==> config.mk <==
export PLATFORM = ihp-sg13g2
export DESIGN_NAME = fwd_hazard_unit_flat
export DESIGN_NICKNAME = d
export VERILOG_FILES = /design/src/rtl/fwd_hazard_unit_if.sv /design/src/rtl/fwd_hazard_unit.sv /design/src/flat_wrapper.sv
export SDC_FILE = /design/constraint.sdc
export NUM_CORES = 1
export LEC_CHECK = 0
export BUFFER_PORTS_ARGS = -buffer_cell sg13g2_buf_2
export CORE_MARGIN = 20
export CORE_UTILIZATION = 40
export DETAILED_ROUTE_END_ITERATION = 7
export PLACE_DENSITY = 0.78
export SYNTH_ARGS = -nofsm -noshare
export SYNTH_HDL_FRONTEND = slang
export SYNTH_SLANG_ARGS = --single-unit
==> constraint.sdc <==
create_clock -name clk -period 1.4 [get_ports clk]
set_clock_uncertainty 0.1 [all_clocks]
set_input_delay 0.28 -clock clk [delete_from_list [all_inputs] [get_ports clk]]
set_output_delay 0.28 -clock clk [all_outputs]
set_load 0.005 [all_outputs]
==> src/rtl/fwd_hazard_unit_if.sv <==
// Bundle of EX/ID-stage signals shared between the pipeline and fwd_hazard_unit.
// All inputs are level signals sampled every cycle; there is no valid/ready handshake.
interface fwd_hazard_unit_if #(
  parameter int DW   = 32,
  parameter int AW   = 5,
  parameter int NSTG = 2
);
  logic [AW-1:0]      rs_addr_ex;
  logic [AW-1:0]      rt_addr_ex;
  logic [DW-1:0]      rs_data_ex;
  logic [DW-1:0]      rt_data_ex;
  logic [NSTG-1:0]    stg_wr_en;
  logic [NSTG*AW-1:0] stg_wr_addr;
  logic [NSTG*DW-1:0] stg_wr_data;
  logic               mem_read_ex;
  logic [AW-1:0]      wr_addr_ex;
  logic [AW-1:0]      rs_addr_id;
  logic [AW-1:0]      rt_addr_id;
  logic [DW-1:0]      opa;
  logic [DW-1:0]      opb;
  logic [NSTG:0]      fwd_sel_a;
  logic [NSTG:0]      fwd_sel_b;
  logic               stall;
  logic               flush_idex;
  logic               dbg_state;

  modport master (
    output rs_addr_ex, rt_addr_ex, rs_data_ex, rt_data_ex,
    output stg_wr_en, stg_wr_addr, stg_wr_data,
    output mem_read_ex, wr_addr_ex, rs_addr_id, rt_addr_id,
    input  opa, opb, fwd_sel_a, fwd_sel_b, stall, flush_idex, dbg_state
  );

  modport slave (
    input  rs_addr_ex, rt_addr_ex, rs_data_ex, rt_data_ex,
    input  stg_wr_en, stg_wr_addr, stg_wr_data,
    input  mem_read_ex, wr_addr_ex, rs_addr_id, rt_addr_id,
    output opa, opb, fwd_sel_a, fwd_sel_b, stall, flush_idex, dbg_state
  );
endinterface

==> src/rtl/fwd_hazard_unit.sv <==
// EX-stage operand forwarding plus load-use stall FSM for the pipelined MIPS core.
// Optional FWD_STATS_EN adds saturating forward/stall event counters.
module fwd_hazard_unit #(
  parameter int DW       = 32,
  parameter int AW       = 5,
  parameter int NSTG     = 2,
  parameter int LOAD_LAT = 1
) (
  input  logic            clk,
  input  logic            rst,
  fwd_hazard_unit_if.slave bus
`ifdef FWD_STATS_EN
  ,
  output logic [31:0]     fwd_cnt_a,
  output logic [31:0]     fwd_cnt_b,
  output logic [31:0]     stall_cnt
`endif
);

  localparam int CW = $clog2(LOAD_LAT) + 1;
  localparam logic [CW-1:0] CNT_INIT = (LOAD_LAT > 1) ? CW'(LOAD_LAT - 2) : '0;

  typedef enum logic {IDLE = 1'b0, STALL = 1'b1} state_t;

  state_t        state, state_nx;
  logic [CW-1:0] cnt, cnt_nx;
  logic          haz;
  logic          stall_c;
  logic [NSTG:0] sel_a, sel_b;
  logic [DW-1:0] opa_c, opb_c;

  // Scan oldest to nearest so the lowest matching stage overrides the rest.
  always_comb begin
    sel_a = (NSTG+1)'(1);
    sel_b = (NSTG+1)'(1);
    opa_c = bus.rs_data_ex;
    opb_c = bus.rt_data_ex;
    for (int i = NSTG - 1; i >= 0; i--) begin
      if (bus.stg_wr_en[i] && (bus.rs_addr_ex != '0) &&
          (bus.stg_wr_addr[i*AW +: AW] == bus.rs_addr_ex)) begin
        sel_a = (NSTG+1)'(1) << (i + 1);
        opa_c = bus.stg_wr_data[i*DW +: DW];
      end
      if (bus.stg_wr_en[i] && (bus.rt_addr_ex != '0) &&
          (bus.stg_wr_addr[i*AW +: AW] == bus.rt_addr_ex)) begin
        sel_b = (NSTG+1)'(1) << (i + 1);
        opb_c = bus.stg_wr_data[i*DW +: DW];
      end
    end
  end

  assign bus.opa       = opa_c;
  assign bus.opb       = opb_c;
  assign bus.fwd_sel_a = sel_a;
  assign bus.fwd_sel_b = sel_b;

  assign haz = bus.mem_read_ex && (bus.wr_addr_ex != '0) &&
               ((bus.wr_addr_ex == bus.rs_addr_id) || (bus.wr_addr_ex == bus.rt_addr_id));

  always_ff @(posedge clk) begin
    if (rst) begin
      state <= IDLE;
      cnt   <= '0;
    end else begin
      state <= state_nx;
      cnt   <= cnt_nx;
    end
  end

  // The IDLE detection cycle is the first stall cycle; STALL supplies the remaining LOAD_LAT-1.
  always_comb begin
    state_nx = state;
    cnt_nx   = cnt;
    stall_c  = 1'b0;
    case (state)
      IDLE: begin
        if (haz) begin
          stall_c = 1'b1;
          if (LOAD_LAT > 1) begin
            state_nx = STALL;
            cnt_nx   = CNT_INIT;
          end
        end
      end
      STALL: begin
        stall_c = 1'b1;
        if (cnt != '0) begin
          cnt_nx = cnt - CW'(1);
        end else begin
          state_nx = IDLE;
        end
      end
      default: state_nx = IDLE;
    endcase
  end

  assign bus.stall      = stall_c && !rst;
  assign bus.flush_idex = stall_c && !rst;
  assign bus.dbg_state  = state;

`ifdef FWD_STATS_EN
  always_ff @(posedge clk) begin
    if (rst) begin
      fwd_cnt_a <= '0;
      fwd_cnt_b <= '0;
      stall_cnt <= '0;
    end else begin
      if (!sel_a[0] && (fwd_cnt_a != 32'hFFFF_FFFF)) fwd_cnt_a <= fwd_cnt_a + 32'd1;
      if (!sel_b[0] && (fwd_cnt_b != 32'hFFFF_FFFF)) fwd_cnt_b <= fwd_cnt_b + 32'd1;
      if (stall_c && (stall_cnt != 32'hFFFF_FFFF))   stall_cnt <= stall_cnt + 32'd1;
    end
  end
`endif

endmodule
==> src/flat_wrapper.sv <==
// flat-port wrapper written by rule: the top's interface ports become plain ports
module fwd_hazard_unit_flat 
#(
  parameter int DW       = 32,
  parameter int AW       = 5,
  parameter int NSTG     = 2,
  parameter int LOAD_LAT = 1
)
  (clk, rst, bus_rs_addr_ex, bus_rt_addr_ex, bus_rs_data_ex, bus_rt_data_ex, bus_stg_wr_en, bus_stg_wr_addr, bus_stg_wr_data, bus_mem_read_ex, bus_wr_addr_ex, bus_rs_addr_id, bus_rt_addr_id, bus_opa, bus_opb, bus_fwd_sel_a, bus_fwd_sel_b, bus_stall, bus_flush_idex, bus_dbg_state);
  fwd_hazard_unit_if #(.DW(DW), .AW(AW), .NSTG(NSTG)) bus_i ();
  input  logic clk;
  input  logic rst;
  input wire logic [$bits(bus_i.rs_addr_ex)-1:0] bus_rs_addr_ex;
  input wire logic [$bits(bus_i.rt_addr_ex)-1:0] bus_rt_addr_ex;
  input wire logic [$bits(bus_i.rs_data_ex)-1:0] bus_rs_data_ex;
  input wire logic [$bits(bus_i.rt_data_ex)-1:0] bus_rt_data_ex;
  input wire logic [$bits(bus_i.stg_wr_en)-1:0] bus_stg_wr_en;
  input wire logic [$bits(bus_i.stg_wr_addr)-1:0] bus_stg_wr_addr;
  input wire logic [$bits(bus_i.stg_wr_data)-1:0] bus_stg_wr_data;
  input wire logic [$bits(bus_i.mem_read_ex)-1:0] bus_mem_read_ex;
  input wire logic [$bits(bus_i.wr_addr_ex)-1:0] bus_wr_addr_ex;
  input wire logic [$bits(bus_i.rs_addr_id)-1:0] bus_rs_addr_id;
  input wire logic [$bits(bus_i.rt_addr_id)-1:0] bus_rt_addr_id;
  output wire logic [$bits(bus_i.opa)-1:0] bus_opa;
  output wire logic [$bits(bus_i.opb)-1:0] bus_opb;
  output wire logic [$bits(bus_i.fwd_sel_a)-1:0] bus_fwd_sel_a;
  output wire logic [$bits(bus_i.fwd_sel_b)-1:0] bus_fwd_sel_b;
  output wire logic [$bits(bus_i.stall)-1:0] bus_stall;
  output wire logic [$bits(bus_i.flush_idex)-1:0] bus_flush_idex;
  output wire logic [$bits(bus_i.dbg_state)-1:0] bus_dbg_state;
  assign bus_i.rs_addr_ex = bus_rs_addr_ex;
  assign bus_i.rt_addr_ex = bus_rt_addr_ex;
  assign bus_i.rs_data_ex = bus_rs_data_ex;
  assign bus_i.rt_data_ex = bus_rt_data_ex;
  assign bus_i.stg_wr_en = bus_stg_wr_en;
  assign bus_i.stg_wr_addr = bus_stg_wr_addr;
  assign bus_i.stg_wr_data = bus_stg_wr_data;
  assign bus_i.mem_read_ex = bus_mem_read_ex;
  assign bus_i.wr_addr_ex = bus_wr_addr_ex;
  assign bus_i.rs_addr_id = bus_rs_addr_id;
  assign bus_i.rt_addr_id = bus_rt_addr_id;
  assign bus_opa = bus_i.opa;
  assign bus_opb = bus_i.opb;
  assign bus_fwd_sel_a = bus_i.fwd_sel_a;
  assign bus_fwd_sel_b = bus_i.fwd_sel_b;
  assign bus_stall = bus_i.stall;
  assign bus_flush_idex = bus_i.flush_idex;
  assign bus_dbg_state = bus_i.dbg_state;
  fwd_hazard_unit #(.DW(DW), .AW(AW), .NSTG(NSTG), .LOAD_LAT(LOAD_LAT)) u_core (.clk(clk), .rst(rst), .bus(bus_i));
endmodule
==> ihp-sg13g2_excerpts/config.mk <==
# Excerpt of ihp-sg13g2/config.mk
# The design's config.mk overrides what is set with ?=.
export DONT_USE_CELLS += \
sg13g2_lgcp_1 \
sg13g2_sighold \
sg13g2_slgcp_1 \
sg13g2_dfrbp_2
export CORE_MARGIN ?= 17.5
export PLACE_DENSITY ?= 0.65
export MIN_ROUTING_LAYER    ?= Metal2
export MAX_ROUTING_LAYER    ?= Metal5
==> ihp-sg13g2_excerpts/tech.lef <==
# Excerpt of ihp-sg13g2/lef/sg13g2_tech.lef
LAYER Metal1
  TYPE ROUTING ;
  DIRECTION HORIZONTAL ;
  PITCH 0.42 ;
  WIDTH 0.16 ;
END Metal1
LAYER Metal2
  TYPE ROUTING ;
  DIRECTION VERTICAL ;
  PITCH 0.48 ;
  WIDTH 0.20 ;
END Metal2
LAYER Metal3
  TYPE ROUTING ;
  DIRECTION HORIZONTAL ;
  PITCH 0.42 ;
  WIDTH 0.20 ;
END Metal3
LAYER Metal4
  TYPE ROUTING ;
  DIRECTION VERTICAL ;
  PITCH 0.48 ;
  WIDTH 0.20 ;
END Metal4
LAYER Metal5
  TYPE ROUTING ;
  DIRECTION HORIZONTAL ;
  PITCH 0.42 ;
  WIDTH 0.20 ;
END Metal5
# Excerpt of ihp-sg13g2/lef/sg13g2_stdcell.lef
SITE CoreSite
  CLASS CORE ;
  SIZE 0.48 BY 3.78 ;
END CoreSite
==> ihp-sg13g2_excerpts/setRC.tcl <==
# Excerpt of ihp-sg13g2/setRC.tcl
# kohm/um and pF/um, for estimates until the routed wires are extracted.
set_layer_rc -layer Metal2 -resistance 2.53519E-03 -capacitance 1.69121E-04
set_layer_rc -layer Metal3 -resistance 1.54329E-03 -capacitance 1.82832E-04
set_layer_rc -layer Metal4 -resistance 6.31424E-04 -capacitance 1.66454E-04
set_layer_rc -layer Metal5 -resistance 6.84051E-04 -capacitance 8.57431E-05
set_wire_rc -signal -resistance 2.07259E-03 -capacitance 1.73072E-04
set_wire_rc -clock -resistance 2.48603E-03 -capacitance 1.44812E-04
==> ihp-sg13g2_excerpts/cells.lib <==
/* Parts of the Liberty data used for synthesis and timing (excerpt, values as in the source). It
   holds, for a selection of cell families, the type with the most instances after synthesis of run
   1. It also covers part of the worst setup path after synthesis of run 1. Delay tables are given
   for some arcs of that path. Everything else is left out. */
/* ihp-sg13g2/lib/sg13g2_stdcell_typ_1p20V_25C.lib */
library (sg13g2_stdcell_typ_1p20V_25C) {
  delay_model : table_lookup;
  capacitive_load_unit (1,pf);
  leakage_power_unit : "1pW";
  time_unit : "1ns";
  voltage_unit : "1V";
  nom_temperature : 25;
  nom_voltage : 1.2;
  operating_conditions (sg13g2_stdcell_typ_1p20V_25C) {
    process : 1;
    temperature : 25;
    voltage : 1.2;
  }
  lu_table_template (TIMING_DELAY_7x7ds1) {
    variable_1 : input_net_transition;
    variable_2 : total_output_net_capacitance;
  }
  cell (sg13g2_a22oi_1) {
    area : 10.8486;
    cell_leakage_power : 138.865;
    pin (Y) {
      direction : "output";
      function : "!((A1*A2)+(B1*B2))";
    }
    pin (A1) {
      direction : "input";
      capacitance : 0.00310361;
    }
    pin (A2) {
      direction : "input";
      capacitance : 0.00309569;
    }
    pin (B1) {
      direction : "input";
      capacitance : 0.00303787;
    }
    pin (B2) {
      direction : "input";
      capacitance : 0.00301539;
    }
  }
  cell (sg13g2_buf_1) {
    area : 7.2576;
    cell_leakage_power : 110.317;
    pin (X) {
      direction : "output";
      function : "A";
    }
    pin (A) {
      direction : "input";
      capacitance : 0.00226339;
    }
  }
  cell (sg13g2_buf_8) {
    area : 23.5872;
    pin (X) {
      direction : "output";
      function : "A";
      timing () {
        related_pin : "A";
        timing_sense : positive_unate;
        timing_type : combinational;
        cell_rise (TIMING_DELAY_7x7ds1) {
          index_1 ("0.0186, 0.0966, 0.174, 0.3294, 0.6408, 1.263, 2.5074");
          index_2 ("0.001, 0.1872, 0.312, 0.5184, 0.864, 1.44, 2.4");
          values ( \
            "0.0558704, 0.128711, 0.172578, 0.244419, 0.365035, 0.565099, 0.898737", \
            "0.0936785, 0.167695, 0.211413, 0.283443, 0.403843, 0.604508, 0.938082", \
            "0.118276, 0.194256, 0.23788, 0.309986, 0.430223, 0.630608, 0.964049", \
            "0.153844, 0.234287, 0.277558, 0.348997, 0.468887, 0.668695, 1.00243", \
            "0.202884, 0.292883, 0.335451, 0.406911, 0.526009, 0.725633, 1.05896", \
            "0.269509, 0.377137, 0.419155, 0.489546, 0.608051, 0.806617, 1.13888", \
            "0.359444, 0.487487, 0.536873, 0.606497, 0.725066, 0.923544, 1.25452" \
          );
        }
      }
    }
    pin (A) {
      direction : "input";
      capacitance : 0.00856578;
    }
  }
  cell (sg13g2_inv_1) {
    area : 5.4432;
    cell_leakage_power : 63.0032;
    pin (Y) {
      direction : "output";
      function : "!(A)";
    }
    pin (A) {
      direction : "input";
      capacitance : 0.00286745;
    }
  }
  cell (sg13g2_nand2_1) {
    area : 7.2576;
    cell_leakage_power : 81.2456;
    pin (Y) {
      direction : "output";
      function : "!(A*B)";
    }
    pin (A) {
      direction : "input";
      capacitance : 0.00288593;
    }
    pin (B) {
      direction : "input";
      capacitance : 0.00297812;
    }
  }
  cell (sg13g2_nor4_1) {
    area : 10.8864;
    cell_leakage_power : 99.7618;
    pin (Y) {
      direction : "output";
      function : "!(A+B+C+D)";
    }
    pin (A) {
      direction : "input";
      capacitance : 0.00298675;
    }
    pin (B) {
      direction : "input";
      capacitance : 0.003003;
    }
    pin (C) {
      direction : "input";
      capacitance : 0.00297233;
    }
    pin (D) {
      direction : "input";
      capacitance : 0.00283259;
    }
  }
  cell (sg13g2_nor4_2) {
    area : 21.7728;
    pin (Y) {
      direction : "output";
      function : "!(A+B+C+D)";
      timing () {
        related_pin : "B";
        timing_sense : negative_unate;
        timing_type : combinational;
        cell_rise (TIMING_DELAY_7x7ds1) {
          index_1 ("0.0186, 0.0966, 0.174, 0.3294, 0.6408, 1.263, 2.5074");
          index_2 ("0.001, 0.0468, 0.078, 0.1296, 0.216, 0.36, 0.6");
          values ( \
            "0.106402, 0.381209, 0.565723, 0.870422, 1.38039, 2.23012, 3.64633", \
            "0.131772, 0.407908, 0.592791, 0.898184, 1.40872, 2.25888, 3.6756", \
            "0.148284, 0.429142, 0.614416, 0.91995, 1.43094, 2.28123, 3.69725", \
            "0.171035, 0.469407, 0.655678, 0.961455, 1.47611, 2.32276, 3.73989", \
            "0.198486, 0.541047, 0.735455, 1.04524, 1.55715, 2.40812, 3.82583", \
            "0.229612, 0.652975, 0.869757, 1.19948, 1.724, 2.5772, 3.99471", \
            "0.283305, 0.82364, 1.08197, 1.45514, 2.02385, 2.90841, 4.33699" \
          );
        }
      }
    }
    pin (A) {
      direction : "input";
      capacitance : 0.00575888;
    }
    pin (B) {
      direction : "input";
      capacitance : 0.00571716;
    }
    pin (C) {
      direction : "input";
      capacitance : 0.00567206;
    }
    pin (D) {
      direction : "input";
      capacitance : 0.00553397;
    }
  }
}
Cells and area after synthesis of run 1, for the excerpt's cell types.
Cells by type: a22oi_1 (number 128, total area 1388.6 um2); inv_1 (number 101, total area 549.8 um2); nor4_1 (number 65, total area 707.6 um2); buf_1 (number 51, total area 370.1 um2); nand2_1 (number 36, total area 261.3 um2); buf_8 (number 6, total area 141.5 um2); nor4_2 (number 6, total area 130.6 um2); types not in the excerpt (15) (number 130, total area 1594.9 um2); all cells (number 523, total area 5144.4 um2).

Cell delays on the worst setup path before layout of run 1. Ideal clock, no wire load.

Path kind: input to output. Input arrival: 0.2800 ns.

Arc by arc: xor2_1 (arc A to X, edge in and out fall to fall, slew at the input 0.0000 ns, fanout 1, load capacitance 0.0036 pF, cell delay 0.0877 ns, output arrival 0.3677 ns); buf_4 (arc A to X, edge in and out fall to fall, slew at the input 0.0398 ns, fanout 6, load capacitance 0.0185 pF, cell delay 0.0848 ns, output arrival 0.4525 ns); nor4_2 (arc B to Y, edge in and out fall to rise, slew at the input 0.0298 ns, fanout 6, load capacitance 0.0347 pF, cell delay 0.3123 ns, output arrival 0.7648 ns); buf_8 (arc A to X, edge in and out rise to rise, slew at the input 0.3457 ns, fanout 10, load capacitance 0.0316 pF, cell delay 0.1697 ns, output arrival 0.9345 ns); a21o_1 (arc A2 to X, edge in and out rise to rise, slew at the input 0.0436 ns, fanout 1, load capacitance 0.0032 pF, cell delay 0.1022 ns, output arrival 1.0367 ns); a22oi_1 (arc B1 to Y, edge in and out rise to fall, slew at the input 0.0319 ns, fanout 1, load capacitance 0.0050 pF, cell delay 0.0607 ns, output arrival 1.0973 ns).

Arrival: 1.0973 ns. Data required time: 1.0200 ns. Path slack: -0.0773 ns.

==> impl_metrics.yaml, run 1 <==
run_status:
  run_status: "finished, violations left"
  violations_in_the_final_reports: "negative setup slack"
floorplanning:
  placement_rows: 29
  core_area_mm2: 0.0124
  die_h_um: 153
  tap_cells: 0
  initial_utilization_pct: 41.5
  floorplan.die.width_um: 153
  fp.dieArea_mm2: 0.0236
  top_level_ports: 241
pwr:
  power.ir.vdd_worst_mv: 4.66
  top_power_group: "combinational logic"
  intPower_uw: 688
  power.switching_fraction_pct: 47.0
  seq-power_uw: 0
  seq_power_share_pct: 0
  power_density_mw_per_mm2: 127
  power_switching_uw: 609
  combinationalPower_uw: 1300
  combinationalPowerShare_pct: 100.0
  p_leak_uw: 0.280
setup_path:
  worst_setup_path_end_kind: "output pin"
  crit_path_max_incr_delay_ps: 200
  worstSetupPathType: "input pin to output pin"
  path_max_fanout: 8
  worstPathRequired_ps: 1020
  arrival_ps: 1400
  critPathLaunchType: "input pin"
  cpMaxStageDelayCell: "nor4_2"
  timing.critical_path.from: "bus_rs_addr_ex[1]"
  crit_path_cell_trace: "buf_16 > nor4_2 > a221oi_1 > buf_2 > buf_8 > buf_16 > a21o_1 > a22oi_1 > buf_2"
layout:
  flow.area_growth_from_synthesis_pct: 99.0
  register_area_um2: 0
  drive_gt1_share_pct: 46.9
  most_frequent_standard_cell_in_the_layout_excluding_fill_and_tap_cells: "buf_2"
  n_sequential_cell: 0
  design.final.nets: 1020
  most_used_cells_in_the_layout_excluding_fill_and_tap_cells: "buf_2, a22oi_1, inv_1"
  final.clkbuf_count: 0
  antennaDiodeCount: 0
sta:
  setup_tns_ps: -18210
  timing.final.hold_violations: 0
  final.min_clock_period_ps: 1780
  fanout_violations: 0
  grt_setup_unrepaired: "yes"
  finalSetupViolations: 72
  fin_ws_ps: -375
  period_share_pct: 127
  max_slew_margin_pct: 90.5
  tightestPinTransition_ps: 239
  slew_violations: 0
  fmaxAchievable_mhz: 563
flow_run:
  timing.max_cap.violations: 0
routing:
  drcViolationCount: 0
  drt_iter0_drc: 901
  finalWirelength_um: 28900
  ant_nets: 0
  drt_pre_antenna_iters: 5
  dr_total_vias: 5935
  avgRoutedWirePerCell_um: 34.1
  post_drt_via_cell_ratio: 6.98
global_route:
  antenna_violations_before_repair: 0
  track_usage_pct: 13.7
  grt_pass1_wl_um: 37200
  grt_pass1_vias: 5060
  gr-total-overflow: 0
  grt_max_degree: 9
synthesis:
  synth-warning-count: 1
  synthesis.nets: 691
  syn_inst: 523
  synth-seq-area-share_pct: 0
  netlist_area_mm2: 0.00515
  yosys.cell_types.count: 22
  syn_avg_cell_area_um2: 9.85
placement:
  hpwl_um: 20600
  port-buffer-count: 239
  finalWeightedCongestion: 0.634
  dp_worst_setup_slack_ps: -295
min_path:
  hp-start: "bus_mem_read_ex"
  hold_class: "input pin to output pin"
==> cell type report <==
class              instances  area (µm²)
repair buffers           401        5460
multi-input cells        347        4230
fillers                  418        2170
inverters                101         550
tie cells                  1        7.26
==> stage by stage <==
step | total power [µW] | cells | hold slack [ps] | utilization (%) | instance area [µm²]
after floorplan | 432 | 523 | 526 | - | 5160
after global placement | 947 | 821 | 666 | 67.3 | 8360
after detailed placement | 981 | 821 | 671 | 67.3 | 8360
after CTS | 1120 | 840 | 671 | 76.2 | 9460
after global routing | 1360 | 850 | 688 | 82.5 | 10200
final | 1300 | 850 | 681 | 82.5 | 10200
==> critical path, delay by kind of cell <==
kind / cells / cell delay (ps)
buf+inv: 5 / 520
compound gates: 3 / 400
simple gates: 1 / 200
==> synth_stat cells <==
cell | instances | share of area (%)
buf_8 | 6 | 2.8
a21o_1 | 64 | 16
or2_1 | 4 | 0.71
nor3_1 | 2 | 0.35
buf_4 | 3 | 0.85
tielo | 1 | 0.14
a221oi_1 | 5 | 1.4
a22oi_1 | 128 | 27
nor4_1 | 65 | 14
xor2_1 | 22 | 6.2
nor4_2 | 6 | 2.5
xnor2_1 | 4 | 1.1
buf_2 | 14 | 2.5
buf_1 | 51 | 7.2
nand3_1 | 2 | 0.35
nand2_1 | 36 | 5.1
inv_1 | 101 | 11
and2_1 | 2 | 0.35
nor2b_1 | 2 | 0.35
nor2_1 | 2 | 0.28
nand2b_1 | 1 | 0.18
nand2_2 | 2 | 0.42
==> path summary, 6_finish.rpt <==
kind                 endpoint  slack [ps]  cells past startpoint
hold / removal      bus_stall         680                      4
setup / recovery  bus_opa[28]        -380                      9
==> metal layers <==
layer   up-vias  routed length [µm]  GRT usage, %
Metal4       11                4020         0.641
Metal1     2544                   -             -
Metal5        -                  78             0
Metal3      635               11300          20.0
Metal2     2745               13500          36.1
==> kinds of logic (layout without fill, tap and decap cells) <==
family | count (synthesis) | after routing | share of synthesized area (%)
simple gates | 124 | 124 | 24.4
other cells | 1 | 1 | 0.141
xor+xnor | 26 | 26 | 7.34
buf+inv | 175 | 502 | 23.9
compound gates | 197 | 197 | 44.2
==> power by group through the flow <==
stage | clock network [µW] | registers [µW] | logic (µW)
floorplan | 0 | 0 | 432
global placement | 0 | 0 | 947
detailed placement | 0 | 0 | 981
CTS | 0 | 0 | 1120
global route | 0 | 0 | 1360
==> what timing repair did <==
action	4_1_cts	5_1_grt
hold buffers	0	0
pin swaps	99	74
resized for setup	84	60
setup buffers	22	12
setup endpoints to repair	70	72
Note: power is estimated with default switching activity, not from simulation.
==> inputs of run 2 (changes only) <==
CELL_PAD_IN_SITES_DETAIL_PLACEMENT = 1   (was not set)
CELL_PAD_IN_SITES_GLOBAL_PLACEMENT = 1   (was not set)
CORE_UTILIZATION = 32   (was 40)
PLACE_DENSITY = not set   (was 0.78)
PLACE_DENSITY_LB_ADDON = 0.1   (was not set)
clock period = 2.15 ns   (was 1.4 ns; I/O delays follow)
==> run 2 against run 1 <==
The run now ends clean. Via count is 20% lower. Die area up 18%. Wire length is 18% lower. Cell count shrank 5.8%. First-iteration DRC count shrank 63%. Cell area is 26% lower.
==> impl_metrics.yaml, run 2 (synthesis gave the netlist of run 1 again) <==
setup_path:
  worstPathRequired_ps: 1620
  worst_path_buffer_plus_inverter_count: 5
  worstSetupPathType: "input pin to output pin"
  crit_cells: 9
  worst_setup_path_end_kind: "output pin"
  worstSetupEndpoint: "bus_opa[19]"
  crit_path_cell_trace: "buf_2 > or2_1 > a221oi_1 > buf_1 > buf_1 > buf_2 > a22oi_1 > a22oi_1 > buf_2"
  timing.critical_path.from: "bus_stg_wr_addr[0]"
  crit_path_max_incr_delay_ps: 230
  cp_top_family: "buffers and inverters"
  cp_common_cell: "buf_2"
  path_max_fanout: 8
  arrival_ps: 1570
  critPathLaunchType: "input pin"
  cpMaxStageDelayCell: "a221oi_1"
pwr:
  intPower_uw: 259
  combinationalPowerShare_pct: 99.9
  seq-power_uw: 0
  p_leak_uw: 0.417
  power.ir.vdd_worst_mv: 2.05
  power.switching_fraction_pct: 54.7
  seq_power_share_pct: 0
  power.total_uw: 573
  combinationalPower_uw: 573
  top_power_group: "combinational logic"
  power_switching_uw: 314
  power_density_mw_per_mm2: 75.2
placement:
  finalWeightedCongestion: 0.622
  hpwl_um: 21000
  placed_cell_area_mm2: 0.00754
  port-buffer-count: 239
flow_run:
  timing.max_cap.violations: 0
sta:
  max_slew_margin_pct: 91.2
  tightestPinTransition_ps: 222
  timing.final.hold_violations: 0
  final.min_clock_period_ps: 2100
  finalSetupViolations: 0
  fmaxAchievable_mhz: 476
  fanout_violations: 0
  period_share_pct: 97.8
  slew_violations: 0
floorplanning:
  core_area_mm2: 0.0153
  tap_cells: 0
  die_h_um: 167
  initial_utilization_pct: 33.7
  placement_rows: 32
  floorplan.die.width_um: 167
  top_level_ports: 241
  fp.dieArea_mm2: 0.0278
layout:
  register_area_um2: 0
  drive_gt1_share_pct: 36.5
  n_fill_cell: 1318
  flow.area_growth_from_synthesis_pct: 48.0
  most_frequent_standard_cell_in_the_layout_excluding_fill_and_tap_cells: "buf_2"
  design.final.nets: 971
  postLayoutCellArea_mm2: 0.00762
  most_used_cells_in_the_layout_excluding_fill_and_tap_cells: "buf_2, a22oi_1, inv_1"
  antennaDiodeCount: 0
  final.clkbuf_count: 0
  n_sequential_cell: 0
clock_tree:
  hold_buffers: 0
global_route:
  grt_pass1_wl_um: 35200
  grt_max_degree: 9
  antenna_violations_before_repair: 0
  track_usage_pct: 10.9
  gr-total-overflow: 0
  grt_pass1_vias: 4913
routing:
  drt_iter0_drc: 336
  post_drt_via_cell_ratio: 5.90
  drt_pre_antenna_iters: 4
  ant_nets: 0
  drcViolationCount: 0
  dr_total_vias: 4723
  finalWirelength_um: 23900
  avgRoutedWirePerCell_um: 29.8
min_path:
  hold_class: "input pin to output pin"
run_status:
  run_status: "finished, final reports clean"
[run 2: cell types whose count changed in the layout (fill, tap and decap cells not counted), sizes merged]
cell | before | now
buf | 401 | 352
[run 2: worst min-delay path by stage]
stage / startpoint / to / cells past startpoint
after floorplan: bus_mem_read_ex / bus_flush_idex / 2
after global placement: bus_mem_read_ex / bus_stall / 4
after detailed placement: bus_mem_read_ex / bus_stall / 4
after CTS: bus_mem_read_ex / bus_stall / 4
after global routing: bus_mem_read_ex / bus_flush_idex / 4
final: bus_mem_read_ex / bus_flush_idex / 4
[run 2: what timing repair did]
item	in CTS	in global routing
setup buffers	1	5
setup endpoints to repair	2	35
gates resized for setup	0	14
pin swaps	0	5
[run 2: final cells by class]
class / count / area, µm² / share of cell area (%)
tie: 1 / 7.26 / 0.0952
inverter: 101 / 550 / 7.21
multi-input combinational: 347 / 3920 / 51.5
timing repair buffer: 352 / 3140 / 41.2
[run 2: power by group through the flow]
stage | registers, µW | logic (µW) | clock network (µW)
floorplan | 0 | 282 | 0
global placement | 0 | 536 | 0
detailed placement | 0 | 556 | 0
CTS | 0 | 558 | 0
global route | 0 | 625 | 0
[run 2: per-stage QoR]
step                      utilization (%)  TNS (ps)  setup WS, ps  cells  hold slack, ps
after detailed placement             49.4     -27.7         -27.7    795             978
final                                49.9         0          48.1    801             977
after global placement               49.3         0           103    794             971
after global routing                 49.9     -80.5         -15.3    801             989
after floorplan                         -         0           373    523             826
after CTS                            49.4         0          11.3    796             978
[run 2: layer usage]
metal / vias up / routed length, µm / track usage [%]
Metal2: 2176 / 12500 / 27.0
Metal4: 0 / 564 / 0
Metal1: 2434 / - / -
Metal5: - / 0 / 0
Metal3: 113 / 10800 / 17.5
[run 2: tightest hold or removal path, cell delays in order]
cell and delay, ps:
buf_2 60, nand2b_1 40, a221oi_1 40, buf_2 80
